--- config.mk ---
export PLATFORM = asap7
export DESIGN_NAME = mapa_matrix_scan_flat
export DESIGN_NICKNAME = d
export VERILOG_FILES = /design/src/rtl/mapa_matrix_scan_if.sv /design/src/rtl/mapa_matrix_scan.sv /design/src/flat_wrapper.sv
export SDC_FILE = /design/constraint.sdc
export NUM_CORES = 1
export LEC_CHECK = 0
export BUFFER_PORTS_ARGS = -buffer_cell BUFx2_ASAP7_75t_R
export CAP_MARGIN = 20
export CORE_MARGIN = 3
export CORE_UTILIZATION = 64
export CORNER = BC
export CTS_CLUSTER_DIAMETER = 25
export DETAILED_ROUTE_END_ITERATION = 10
export GPL_ROUTABILITY_DRIVEN = 1
export PLACE_DENSITY = 0.93
export SLEW_MARGIN = 20
export SYNTH_ARGS = -nofsm -noshare
export SYNTH_HDL_FRONTEND = slang
export SYNTH_SLANG_ARGS = --single-unit
--- constraint.sdc ---
# times in ps, capacitances in fF
create_clock -name clk -period 390 [get_ports clk]
set_input_delay 39 -clock clk [delete_from_list [all_inputs] [get_ports clk]]
set_output_delay 39 -clock clk [all_outputs]
set_load 1 [all_outputs]
--- src/rtl/mapa_matrix_scan_if.sv ---
// Bundle of the map-word load port and the matrix pin outputs of mapa_matrix_scan.
// The master side feeds map words in; the slave side drives the physical matrix.
`timescale 1ns/1ps
interface mapa_matrix_scan_if #(
  parameter int N_COLS = 5,
  parameter int N_ROWS = 7
);
  logic [N_COLS*N_ROWS-1:0] PAT;
  logic                     LD;
  logic [1:0]               MODE;
  logic [N_COLS-1:0]        COL;
  logic [N_ROWS-1:0]        ROW;
  logic                     BUSY;
  logic                     FRAME;

  modport master (output PAT, LD, MODE, input COL, ROW, BUSY, FRAME);
  modport slave  (input PAT, LD, MODE, output COL, ROW, BUSY, FRAME);
endinterface

--- src/rtl/mapa_matrix_scan.sv ---
// Column-multiplexed LED matrix driver: a shadow map word is swapped into the active word only
// at frame wraps, and one column at a time is scanned with leading dead-time blanking.
`timescale 1ns/1ps
module mapa_matrix_scan #(
  parameter int N_COLS       = 5,
  parameter int N_ROWS       = 7,
  parameter int DIV          = 1000,
  parameter int BLANK        = 2,
  parameter int BLINK_FRAMES = 32
) (
  input  logic                clk,
  input  logic                rst_n,
  mapa_matrix_scan_if.slave   bus
);
  localparam int W  = N_COLS * N_ROWS;
  localparam int CW = (DIV > 1) ? $clog2(DIV) : 1;
  localparam int IW = (N_COLS > 1) ? $clog2(N_COLS) : 1;
  localparam int FW = (BLINK_FRAMES > 1) ? $clog2(BLINK_FRAMES) : 1;

  localparam logic [CW-1:0] CNT_LAST  = CW'(DIV - 1);
  localparam logic [CW-1:0] BLANK_END = CW'(BLANK);
  localparam logic [IW-1:0] IDX_LAST  = IW'(N_COLS - 1);
  localparam logic [FW-1:0] FCNT_LAST = FW'(BLINK_FRAMES - 1);

  typedef enum logic [1:0] {
    MODE_NORMAL = 2'b00,
    MODE_INVERT = 2'b01,
    MODE_BLINK  = 2'b10,
    MODE_OFF    = 2'b11
  } mode_e;

  logic [CW-1:0]     cnt_q, cnt_d;
  logic [IW-1:0]     idx_q, idx_d;
  logic [W-1:0]      active_q, active_d;
  logic [W-1:0]      shadow_q, shadow_d;
  logic              busy_q, busy_d;
  logic [FW-1:0]     fcnt_q, fcnt_d;
  logic              phase_q, phase_d;
  logic [N_COLS-1:0] col_q, col_d;
  logic [N_ROWS-1:0] row_q, row_d;
  logic              frame_q, frame_d;

  logic              cnt_wrap_s;
  logic              frame_wrap_s;
  logic [N_ROWS-1:0] col_bits_s;
  mode_e             mode_s;

  // Next-state for the scan position, buffers, blink phase and the registered pin values.
  always_comb begin
    mode_s       = mode_e'(bus.MODE);
    cnt_wrap_s   = (cnt_q == CNT_LAST);
    frame_wrap_s = cnt_wrap_s && (idx_q == IDX_LAST);

    cnt_d = cnt_wrap_s ? {CW{1'b0}} : (cnt_q + CW'(1));

    if (frame_wrap_s) begin
      idx_d = {IW{1'b0}};
    end else if (cnt_wrap_s) begin
      idx_d = idx_q + IW'(1);
    end else begin
      idx_d = idx_q;
    end

    // The swap consumes the word already in the shadow, so a load on the same edge stays pending.
    active_d = active_q;
    busy_d   = busy_q;
    if (frame_wrap_s && busy_q) begin
      active_d = shadow_q;
      busy_d   = 1'b0;
    end else begin
      active_d = active_q;
    end
    if (bus.LD) begin
      shadow_d = bus.PAT;
      busy_d   = 1'b1;
    end else begin
      shadow_d = shadow_q;
    end

    fcnt_d  = fcnt_q;
    phase_d = phase_q;
    if (frame_wrap_s) begin
      if (fcnt_q == FCNT_LAST) begin
        fcnt_d  = {FW{1'b0}};
        phase_d = ~phase_q;
      end else begin
        fcnt_d  = fcnt_q + FW'(1);
      end
    end else begin
      fcnt_d = fcnt_q;
    end

    col_bits_s = {N_ROWS{1'b0}};
    for (int c = 0; c < N_COLS; c++) begin
      col_bits_s = (idx_q == IW'(c)) ? active_q[c*N_ROWS +: N_ROWS] : col_bits_s;
    end

    if ((cnt_q < BLANK_END) || (mode_s == MODE_OFF)) begin
      col_d = {N_COLS{1'b0}};
      row_d = {N_ROWS{1'b0}};
    end else begin
      col_d = {{(N_COLS-1){1'b0}}, 1'b1} << idx_q;
      case (mode_s)
        MODE_NORMAL: row_d = col_bits_s;
        MODE_INVERT: row_d = ~col_bits_s;
        MODE_BLINK:  row_d = phase_q ? {N_ROWS{1'b0}} : col_bits_s;
        default:     row_d = {N_ROWS{1'b0}};
      endcase
    end

    frame_d = frame_wrap_s;
  end

  // State and output registers; reset clears the pins immediately and drops any pending word.
  always_ff @(posedge clk or negedge rst_n) begin
    if (!rst_n) begin
      cnt_q    <= {CW{1'b0}};
      idx_q    <= {IW{1'b0}};
      active_q <= {W{1'b0}};
      shadow_q <= {W{1'b0}};
      busy_q   <= 1'b0;
      fcnt_q   <= {FW{1'b0}};
      phase_q  <= 1'b0;
      col_q    <= {N_COLS{1'b0}};
      row_q    <= {N_ROWS{1'b0}};
      frame_q  <= 1'b0;
    end else begin
      cnt_q    <= cnt_d;
      idx_q    <= idx_d;
      active_q <= active_d;
      shadow_q <= shadow_d;
      busy_q   <= busy_d;
      fcnt_q   <= fcnt_d;
      phase_q  <= phase_d;
      col_q    <= col_d;
      row_q    <= row_d;
      frame_q  <= frame_d;
    end
  end

  assign bus.COL   = col_q;
  assign bus.ROW   = row_q;
  assign bus.BUSY  = busy_q;
  assign bus.FRAME = frame_q;
endmodule

--- src/flat_wrapper.sv ---
// flat-port wrapper written by rule: the top's interface ports become plain ports
module mapa_matrix_scan_flat 
#(
  parameter int N_COLS       = 5,
  parameter int N_ROWS       = 7,
  parameter int DIV          = 1000,
  parameter int BLANK        = 2,
  parameter int BLINK_FRAMES = 32
)
  (clk, rst_n, bus_PAT, bus_LD, bus_MODE, bus_COL, bus_ROW, bus_BUSY, bus_FRAME);
  mapa_matrix_scan_if #(.N_COLS(N_COLS), .N_ROWS(N_ROWS)) bus_i ();
  input  logic clk;
  input  logic rst_n;
  input wire logic [$bits(bus_i.PAT)-1:0] bus_PAT;
  input wire logic [$bits(bus_i.LD)-1:0] bus_LD;
  input wire logic [$bits(bus_i.MODE)-1:0] bus_MODE;
  output wire logic [$bits(bus_i.COL)-1:0] bus_COL;
  output wire logic [$bits(bus_i.ROW)-1:0] bus_ROW;
  output wire logic [$bits(bus_i.BUSY)-1:0] bus_BUSY;
  output wire logic [$bits(bus_i.FRAME)-1:0] bus_FRAME;
  assign bus_i.PAT = bus_PAT;
  assign bus_i.LD = bus_LD;
  assign bus_i.MODE = bus_MODE;
  assign bus_COL = bus_i.COL;
  assign bus_ROW = bus_i.ROW;
  assign bus_BUSY = bus_i.BUSY;
  assign bus_FRAME = bus_i.FRAME;
  mapa_matrix_scan #(.N_COLS(N_COLS), .N_ROWS(N_ROWS), .DIV(DIV), .BLANK(BLANK), .BLINK_FRAMES(BLINK_FRAMES)) u_core (.clk(clk), .rst_n(rst_n), .bus(bus_i));
endmodule
==> results of run 1 <==
-- layer usage --
metal	up-vias	GRT usage [%]	share of wire, %	routed length [um]
M7	-	0	0	0
M6	0	0	0	0
M5	0	2.37	4.5	59
M4	45	2.75	12	158
M3	324	12.3	51	670
M2	2509	12.0	32	418
M1	1644	-	-	-
-- path summary, 6_finish.rpt --
kind | start | endpoint | slack [ps] | cells after the start
worst min-delay path | bus_PAT[4] | u_core.shadow_q[4] | 7 | 3
worst max register to register | u_core.idx_q[0] | u_core.active_q[10] | 106 | 6
min in group asynchronous | rst_n | u_core.phase_q | 9 | 1
worst min register to register | u_core.shadow_q[31] | u_core.active_q[31] | 37 | 1
worst max-delay path | u_core.idx_q[0] | u_core.active_q[10] | 106 | 6
max in group asynchronous | rst_n | u_core.active_q[9] | 272 | 2
-- report_power, final --
part | internal [uW] | leakage (uW) | switching (uW) | total (uW)
Combinational | 29.4 | 0.0235 | 37.9 | 67.4
Sequential | 272 | 0.0111 | 13.7 | 286
Clock | 95.2 | 0.00135 | 132 | 228
-- repair_timing --
action,4_1_cts,5_1_grt
setup buffers,0,0
hold endpoints to repair,35,0
hold buffers,35,0
endpoints found under the setup margin,0,0
-- sequential cells by signal, summed over array words and instances, names as in the netlist --
name and flops:
u_core.active_q 35, u_core.shadow_q 35, u_core.cnt_q 10, u_core.bus.ROW 7, u_core.bus.COL 5, u_core.fcnt_q 5
u_core.idx_q 3, u_core.bus.BUSY 1, u_core.bus.FRAME 1, u_core.phase_q 1
-- cell usage after synthesis --
library cell / count
AO32x1: 5
TIEHIx1: 1
OA21x2: 1
OAI22x1: 5
AO21x1: 41
OA211x2: 4
AO211x2: 1
OR4x1: 4
AND2x2: 48
AOI21x1: 42
OR3x2: 1
NOR2x1: 50
AND4x1: 2
AND3x1: 8
XNOR2x2: 3
OAI21x1: 11
BUFx2: 18
DFFASRHQNx1: 103
OR3x1: 16
OR2x2: 5
XOR2x2: 7
BUFx6f: 6
NAND2x1: 10
INVx1: 26
OR5x1: 2
-- placed cells by master (no fill, tap or decap), types with 2 or more instances in the layout --
cell type	count
OAI21x1	11
AOI21x1	42
DFFASRHQNx1	103
BUFx8	2
OR5x1	2
AND3x1	8
OR3x1	16
INVx1	26
OAI22x1	5
AO32x1	5
NOR2x1	50
BUFx12	2
NAND2x1	10
BUFx3	3
OR4x1	4
BUFx2	97
AO21x1	41
XOR2x2	7
OA211x2	4
AND2x2	48
AND4x1	2
OR2x2	5
XNOR2x2	3
TIEHIx1	103
-- through the flow --
stage / total power [uW] / cells / cell area [sq um] / hold slack, ps / worst slack (ps)
floorplan: 330 / 522 / 73.3 / 22.1 / 182
global placement: 351 / 629 / 77.5 / 39.9 / 129
detailed placement: 352 / 629 / 77.5 / 39.9 / 122
CTS: 578 / 680 / 81.8 / 5.17 / 115
global route: 595 / 680 / 81.8 / 2.77 / 103
finish: 581 / 680 / 81.8 / 7.25 / 106
-- tightest hold or removal path, stage by stage --
cell    delay, ps
BUFx2          11
BUFx2          12
AO21x1         13
-- logic make-up after synthesis --
| kind of cell | count (synthesis) |
|---|---|
| buffers and inverters | 50 |
| AO/OA/AOI/OAI | 110 |
| other | 1 |
| XOR/XNOR | 10 |
| flip-flops | 103 |
| AND/OR/NAND/NOR | 146 |
-- layout make-up --
cell class,instances,area (sq um)
Tap cell,74,2.16
Fill cell,439,21.2
Clock buffer,13,1.47
Multi-Input combinational cell,266,26.4
Sequential cell,103,39.0
Clock inverter,3,0.262
Timing Repair Buffer,92,6.82
Tie cell,103,4.51
Inverter,26,1.14
==> reports/results.ini, run 1 <==
[sta]
worst_pin_slew_ps=190
relSlewSlack_pct=40.7
hold_viol_final=0
timing.final.crit_share_pct=72.9
setup_viol=0
fin_tns_setup_ps=0
period_needed_ps=284
skew_ps=5.19
rsz0062_at_grt=false
fmax_mhz=3520
maxSlewViolCount=0

[synthesis]
yosysWarnings=1
netlist.area_leader.share_pct=56.7
netlist_area_sq_um=68.8
synth_compound_area_share_pct=17.3
synth-xor-area-share_pct=2.33
syn_avg_cell_area_sq_um=0.164
synthTopCellsByArea=DFFASRHQNx1 57%, AOI21x1 7.1%, NOR2x1 6.4%, AND2x2 6.1%, AO21x1 5.2%
synth.distinct_cells=25
synth_cells=420
synth_comb_area_leader=simple AND/OR/NAND/NOR gates
synth-simple-area-share_pct=18.8
ys_seq_area_share_pct=56.7
synthAdderAreaFrac_pct=0
ys_ff_latch=103
yosysTopAreaCell=DFFASRHQNx1

[layout]
area_growth_pct=18.9
insertedDiodeCount=0
drive_gt1_share_pct=29.4
final_core_util_pct=79.4
nNetsFinal=641

[placed_design]
gp_congestion=0.534
dp_hpwl_um=921
io_buffers=53

[cts]
cts.repair.resized=0
cts_root_buf=BUFx2
cts_inserted_buffers=9
cts.sinks=103
tritoncts=built
clk_pin_slew_ps=36
clockBufferDepth=2
h-tree-depth=3
clk_latency_ps=51

[routing]
dr_total_vias=4522
drc=0
drtPass1Iterations=4
wl_um=1310
route.antenna.remaining_nets=0
wl_per_cell_um=1.92
dr.first_iter.drc_count=157
viasPerCell=6.65

[run]
max-cap-violations=0

[critical_path]
critPathMaxStageDelay_ps=86
setup.worst_path.class=flop to flop
crit_buf_inv=1
cp.arrival_ps=320
end_kind=flop
path_delay_family=simple AND/OR/NAND/NOR gates
crit_chain=NAND2x1 > OR2x2 > OR5x1 > NOR2x1 > BUFx3 > AOI21x1
cp-start-kind=flop
cp_slowest_cell=DFFASRHQNx1
crit_fanout=35
required_ps=426

[power_and_ir_drop]
p_per_area_nw_per_um2=7100
irDropWorstVdd_mv=3.73
power.leakage_uw=0.0359

[die]
die_w_um=16.4
io_pins=54
core_sq_um=103
fp.dieH_um=16.4
start_util_pct=66.8
row_count=37
dieArea_sq_um=268

[status]
status=completed

[global_routing]
grt_pass1_wl_um=2110
overflow=0
grt_max_degree=53
grt_pass1_vias=4230
grt.total_usage_pct=6.02

[hold_path]
min_path_type=input port to flop

Note: power is estimated with default switching activity, not from simulation.
==> run 2: changes to the inputs <==
ABC_AREA = 1   (was default)
CORE_UTILIZATION = 54   (was 64)
PLACE_DENSITY = 0.84   (was 0.93)
clock period = 255 ps   (was 390 ps; I/O delays follow)
==> run 2 against run 1 <==
- sequential cell count unchanged
- power grew 60%
- sequential share of layout area is 6.5 points lower
- non-clock buffer count is 50 higher
- register-to-register slack worse by 76 ps
- critical path type unchanged
- critical endpoint is now u_core.active_q[9]
- largest cell class unchanged
==> reports/results.ini, run 2 <==
[status]
status=completed

[sta]
fin_tns_setup_ps=0  ; unchanged
rsz0062_at_grt=false
relSlewSlack_pct=65.4  ; +25 points
fmax_mhz=4440  ; +26%
timing.final.crit_share_pct=88.3  ; +15 points
period_needed_ps=225  ; -58.9 ps
hold_viol_final=0  ; unchanged
worst_pin_slew_ps=111  ; -79.0 ps
setup_viol=0  ; unchanged
skew_ps=5.06  ; -0.132 ps
finalWorstSetupSlack_ps=29.8  ; -76.1 ps
maxSlewViolCount=0  ; unchanged

[routing]
drc=0  ; unchanged
viasPerCell=6.30  ; -5.3%
dr.first_iter.drc_count=138  ; -12%
route.antenna.remaining_nets=0  ; unchanged
dr_wl_m3_um=671  ; +0.15%
wl_m2_um=518  ; +24%
dr_total_vias=5120  ; +13%
wl_m4_um=161  ; +1.9%
wl_um=1420  ; +8.8%
drtPass1Iterations=4  ; unchanged
wl_per_cell_um=1.75  ; -9.0%

[synthesis]
ys_seq_area_share_pct=50.7  ; -6.0 points
yosysMostFrequentCell=DFFASRHQNx1
synthTopCellsByCount=103 x DFFASRHQNx1, 72 x AO21x1, 71 x NOR2x1
yosysWarnings=1  ; unchanged
synth_cells=492  ; +17%
ys_async_sr_fraction_pct=100  ; unchanged
syn_avg_cell_area_sq_um=0.157  ; -4.5%
synthTopCellsByArea=DFFASRHQNx1 51%, AO21x1 8.2%, NOR2x1 8.1%, OAI21x1 7.7%, NOR3x1 6.7%
netlist_area_sq_um=77.0  ; +12%
netlist.area_leader.share_pct=50.7  ; -6.0 points
ys_ff_latch=103  ; unchanged
synth.distinct_cells=25  ; unchanged
synth_top_flop_cell=DFFASRHQNx1
yosysTopAreaCell=DFFASRHQNx1

[placed_design]
io_buffers=53  ; unchanged
dp_slack_ps=34.4  ; -87.5 ps
dp_hpwl_um=1060  ; +15%
dp_cells=725  ; +15%
gp_congestion=0.587  ; +9.8%

[critical_path]
path_delay_family=simple AND/OR/NAND/NOR gates
cp.arrival_ps=260  ; -59 ps
critPathMaxStageDelay_ps=56  ; -30 ps
crit_chain=NOR3x1 > NAND2x1 > NOR3x2 > BUFx3 > AO21x1 > OAI21x1
cp_slowest_cell=DFFASRHQNx1
end_kind=flop
setup.worst_path.class=flop to flop
required_ps=290  ; -135 ps
crit_fanout=36  ; +2.9%
cp-start-kind=flop
crit_buf_inv=1  ; unchanged

[die]
dieArea_sq_um=322  ; +20%
die_w_um=17.9  ; +9.6%
start_util_pct=55.9  ; -11 points
fp.dieH_um=17.9  ; +9.6%
core_sq_um=138  ; +34%
io_pins=54  ; unchanged
row_count=43  ; +16%

[layout]
nNetsFinal=762  ; +19%
insertedDiodeCount=0  ; unchanged
final_cells=813  ; +20%
fillCellCount=631  ; +44%
reg.largest.list=u_core.active_q: 35 flops, u_core.shadow_q: 35 flops, u_core.cnt_q: 10 flops
final_cell_mix=126 x BUFx2, 103 x DFFASRHQNx1, 103 x TIEHIx1
layout_commonest_cell=BUFx2
area_growth_pct=22.9
drive_gt1_share_pct=25.0  ; -4.3 points

[global_routing]
overflow=0  ; unchanged
grt_pass1_vias=4783  ; +13%
grt_pass1_wl_um=2340  ; +11%
grt_max_degree=47  ; -11%
grt.total_usage_pct=5.50  ; -0.52 points

[cts]
h-tree-depth=3  ; unchanged
clk_latency_ps=51  ; about the same
cts_root_buf=BUFx4
cts_inserted_buffers=9  ; unchanged
tritoncts=built
cts.sinks=103  ; unchanged
clk_pin_slew_ps=25  ; -11 ps
cts_setup_buffers=0  ; unchanged
clockBufferDepth=2  ; unchanged

[hold_path]
min_path_type=input port to asynchronous set/reset pin

[power_and_ir_drop]
irDropWorstVdd_mv=4.80  ; +29%
p_per_area_nw_per_um2=9850  ; +39%
power.leakage_uw=0.0428  ; +19%

[run]
max-cap-violations=0  ; unchanged

==> run 2: path summary, 6_finish.rpt <==
kind / start / to / slack (ps) / depth (start not counted)
worst min-delay path: rst_n / u_core.active_q[6] / 4 / 3
min in group clk: bus_PAT[4] / u_core.shadow_q[4] / 7 / 4
worst max-delay path: u_core.cnt_q[0] / u_core.active_q[9] / 30 / 6
worst max register to register: u_core.cnt_q[0] / u_core.active_q[9] / 30 / 6
max in group asynchronous: rst_n / u_core.active_q[31] / 211 / 3
worst min register to register: u_core.shadow_q[14] / u_core.active_q[14] / 36 / 1
==> run 2: layout make-up <==
cell class	count	area (sq um)	area share, %
Inverter	50	2.22	2.34
Multi-Input combinational cell	313	33.7	35.6
Clock buffer	13	1.69	1.79
Tie cell	103	4.51	4.76
Tap cell	86	2.51	2.65
Timing Repair Buffer	142	10.7	11.3
Clock inverter	3	0.262	0.277
Sequential cell	103	39.0	41.2
==> run 2: cells by family after synthesis <==
group / count (synthesis) / synth area share (%)
AO/OA/AOI/OAI: 146 / 19.4
flip-flops: 103 / 50.7
XOR/XNOR: 8 / 1.67
buffers and inverters: 75 / 5.47
AND/OR/NAND/NOR: 159 / 22.7
other: 1 / 0.0568
==> run 2: routing by layer <==
layer	part of all wire [%]	vias up	global-route usage, %
M7	0	-	0
M6	0	0	0
M5	4.9	2	2.48
M4	11	49	1.95
M3	47	295	10.4
M2	36	2815	12.2
M1	-	1959	-
==> run 2: what timing repair did <==
item | CTS | global route
endpoints found under the hold margin | 49 | 0
resized for setup | 0 | 0
hold buffers | 72 | 0
==> run 2: worst min-delay path, delay by kind of cell <==
family                 cells  cell delay (ps)
buffers and inverters      3               52
==> run 2: through the flow <==
step / utilization (%) / power [uW] / hold WS, ps / cell area (sq um)
final: 68.6 / 932 / 3.99 / 94.7
after detailed placement: 63.4 / 543 / 31.3 / 87.5
after CTS: 68.6 / 935 / 4.23 / 94.7
after global routing: 68.6 / 961 / 3.81 / 94.7
after floorplan: - / 509 / 8.60 / 81.5
after global placement: 63.4 / 541 / 31.1 / 87.5
==> run 2: where the power goes <==
part	switching (uW)	internal, uW	total [uW]
Clock	200	176	377
Sequential	20.0	415	435
Combinational	64.8	55.8	121
Total	285	647	932
==> run 3: changes to the inputs <==
PLACE_DENSITY = 0.78   (was 0.84)
==> run 3 against run 2 <==
- clock skew fell by 1.2 ps
- setup slack got worse by 4.0 ps
- final cell count fell by 0.49%
- fmax fell by 1.7%
- power fell by 0.63%
- worst hold slack got worse by 3.2 ps
- via count fell by 2.6%
- largest cell class unchanged
==> reports/results.ini, run 3 (same netlist as run 2, synthesis figures left out) <==
[sta]
fin_tns_setup_ps=0  ; unchanged
worst_pin_slew_ps=126  ; +14.9 ps
fmax_mhz=4360  ; -1.7%
finalWorstSetupSlack_ps=25.8  ; -3.98 ps
period_needed_ps=229  ; +3.98 ps
skew_ps=3.84  ; -1.23 ps
relSlewSlack_pct=60.7  ; -4.7 points
setup_viol=0  ; unchanged
rsz0062_at_grt=false
timing.final.crit_share_pct=89.9  ; +1.6 points
hold_viol_final=0  ; unchanged
maxSlewViolCount=0  ; unchanged

[critical_path]
timing.rr.start=u_core.cnt_q[0]
r2r_cells=6  ; unchanged
cp.arrival_ps=264  ; +4 ps
cp-start-kind=flop
required_ps=290  ; about the same
ff2ff_setup_slack_ps=26  ; -4 ps
r2r-end=u_core.active_q[3]
end_kind=flop
crit_fanout=36  ; unchanged
setup.worst_path.class=flop to flop

[cts]
clockBufferDepth=2  ; unchanged
cts_setup_buffers=0  ; unchanged
cts.sinks=103  ; unchanged
clk_latency_ps=50  ; about the same
cts_inserted_buffers=9  ; unchanged
cts.repair.resized=0  ; unchanged
cts_hold_buffers=72  ; unchanged
clk_pin_slew_ps=23  ; -2 ps
h-tree-depth=3  ; unchanged
cts_root_buf=BUFx4
tritoncts=built

[layout]
seq_area_sq_um=39.0  ; unchanged
final_cells=809  ; -0.49%
final_core_util_pct=68.8  ; +0.11 points
reg.largest.list=u_core.active_q: 35 flops, u_core.shadow_q: 35 flops, u_core.cnt_q: 10 flops
drive_gt1_share_pct=24.6  ; -0.41 points
area_growth_pct=23.1
fillCellCount=685  ; +8.6%
nNetsFinal=758  ; -0.52%
final_cell_mix=125 x BUFx2, 103 x DFFASRHQNx1, 103 x TIEHIx1
layout_commonest_cell=BUFx2
multiInputGateArea_sq_um=33.7  ; unchanged
insertedDiodeCount=0  ; unchanged

[routing]
dr.first_iter.drc_count=120  ; -13%
dr_total_vias=4989  ; -2.6%
wl_um=1380  ; -3.2%
drtPass1Iterations=4  ; unchanged
viasPerCell=6.17  ; -2.1%
wl_per_cell_um=1.70  ; -2.8%
route.antenna.remaining_nets=0  ; unchanged
drc=0  ; unchanged

[global_routing]
grt_max_degree=43  ; -8.5%
grt_pass1_vias=4712  ; -1.5%
overflow=0  ; unchanged
grt_pass1_wl_um=2290  ; -2.1%
grt.total_usage_pct=5.38  ; -0.12 points

[die]
dieArea_sq_um=322  ; unchanged
io_pins=54  ; unchanged
fp.dieH_um=17.9  ; unchanged
die_w_um=17.9  ; unchanged
core_sq_um=138  ; unchanged
row_count=43  ; unchanged
start_util_pct=55.9  ; unchanged

[power_and_ir_drop]
switchingPower_uw=296  ; +3.6%
intPower_uw=631  ; -2.5%
p_seq_share_pct=46.9  ; +0.3 points
irDropWorstVdd_mv=5.19  ; +8.3%
power.share.clock_pct=40.0  ; -0.4 points
power.leakage_uw=0.0423  ; -1.3%
sw_frac_of_total_pct=31.9  ; +1.3 points
p_comb_share_pct=13.0  ; about the same
p_per_area_nw_per_um2=9770  ; -0.78%

[placed_design]
dp_hpwl_um=1050  ; -0.36%
io_buffers=53  ; unchanged
dp_cells=721  ; -0.55%
dp_slack_ps=36.8  ; +2.38 ps
gp_congestion=0.551  ; -6.1%

[status]
status=completed

[hold_path]
min_path_type=input port to asynchronous set/reset pin

[run]
max-cap-violations=0  ; unchanged

[run 3: cell count changes in the layout (fill, tap and decap cells not counted)]
cell / previous run / this run
BUFx12: 3 / 1
CKINVDCx5p33: 0 / 1
INVx5: 1 / 0
BUFx3: 15 / 9
BUFx2: 126 / 125
BUFx6f: 2 / 4
BUFx8: 0 / 2
CKINVDCx6p67: 0 / 1
[run 3: critical path, cell delays in order, from the launching register on]
cell and delay, ps:
DFFASRHQNx1 56, NOR3x1 28, NAND2x1 25, NOR3x2 18, BUFx3 32, AO21x1 31
OAI21x1 6
[run 3: layer usage]
layer | routed length, um | vias to the layer above | GRT usage (%)
M7 | 0 | - | 0
M6 | 0 | 0 | 0
M5 | 47 | 0 | 2.20
M4 | 150 | 37 | 2.05
M3 | 645 | 243 | 9.77
M2 | 531 | 2757 | 12.5
M1 | - | 1952 | -
[run 3: how the worst max path moves through the flow]
stage,from,end
2_1_floorplan,u_core.cnt_q[7],u_core.idx_q[1]
3_3_place_gp,u_core.cnt_q[7],u_core.phase_q
3_5_place_dp,u_core.cnt_q[0],u_core.active_q[0]
4_1_cts,u_core.cnt_q[7],u_core.phase_q
5_1_grt,u_core.cnt_q[0],u_core.active_q[2]
6_report,u_core.cnt_q[0],u_core.active_q[3]
[run 3: through the flow]
stage          power (uW)  hold WS [ps]  instance area [sq um]
5_1_grt               957         0.677                   94.8
3_3_place_gp          542          38.8                   87.2
2_1_floorplan         509          8.60                   81.5
3_5_place_dp          544          38.9                   87.2
4_1_cts               929          2.19                   94.8
6_report              926         0.835                   94.8
[run 3: final cells by class]
cell class / instances / share of cell area (%)
clock inverters: 4 / 0.876
repair buffers: 138 / 11.1
multi-input cells: 313 / 35.6
inverters: 50 / 2.34
well taps: 86 / 2.64
clock buffers: 12 / 1.58
tie cells: 103 / 4.75
flip-flops and latches: 103 / 41.2
[run 3: power groups by stage]
stage / logic, uW / clock network [uW] / registers (uW)
final: 121 / 371 / 435
after global routing: 128 / 392 / 436
after CTS: 120 / 374 / 435
after detailed placement: 96.4 / 0 / 447
after global placement: 95.1 / 0 / 447
after floorplan: 64.2 / 0 / 445
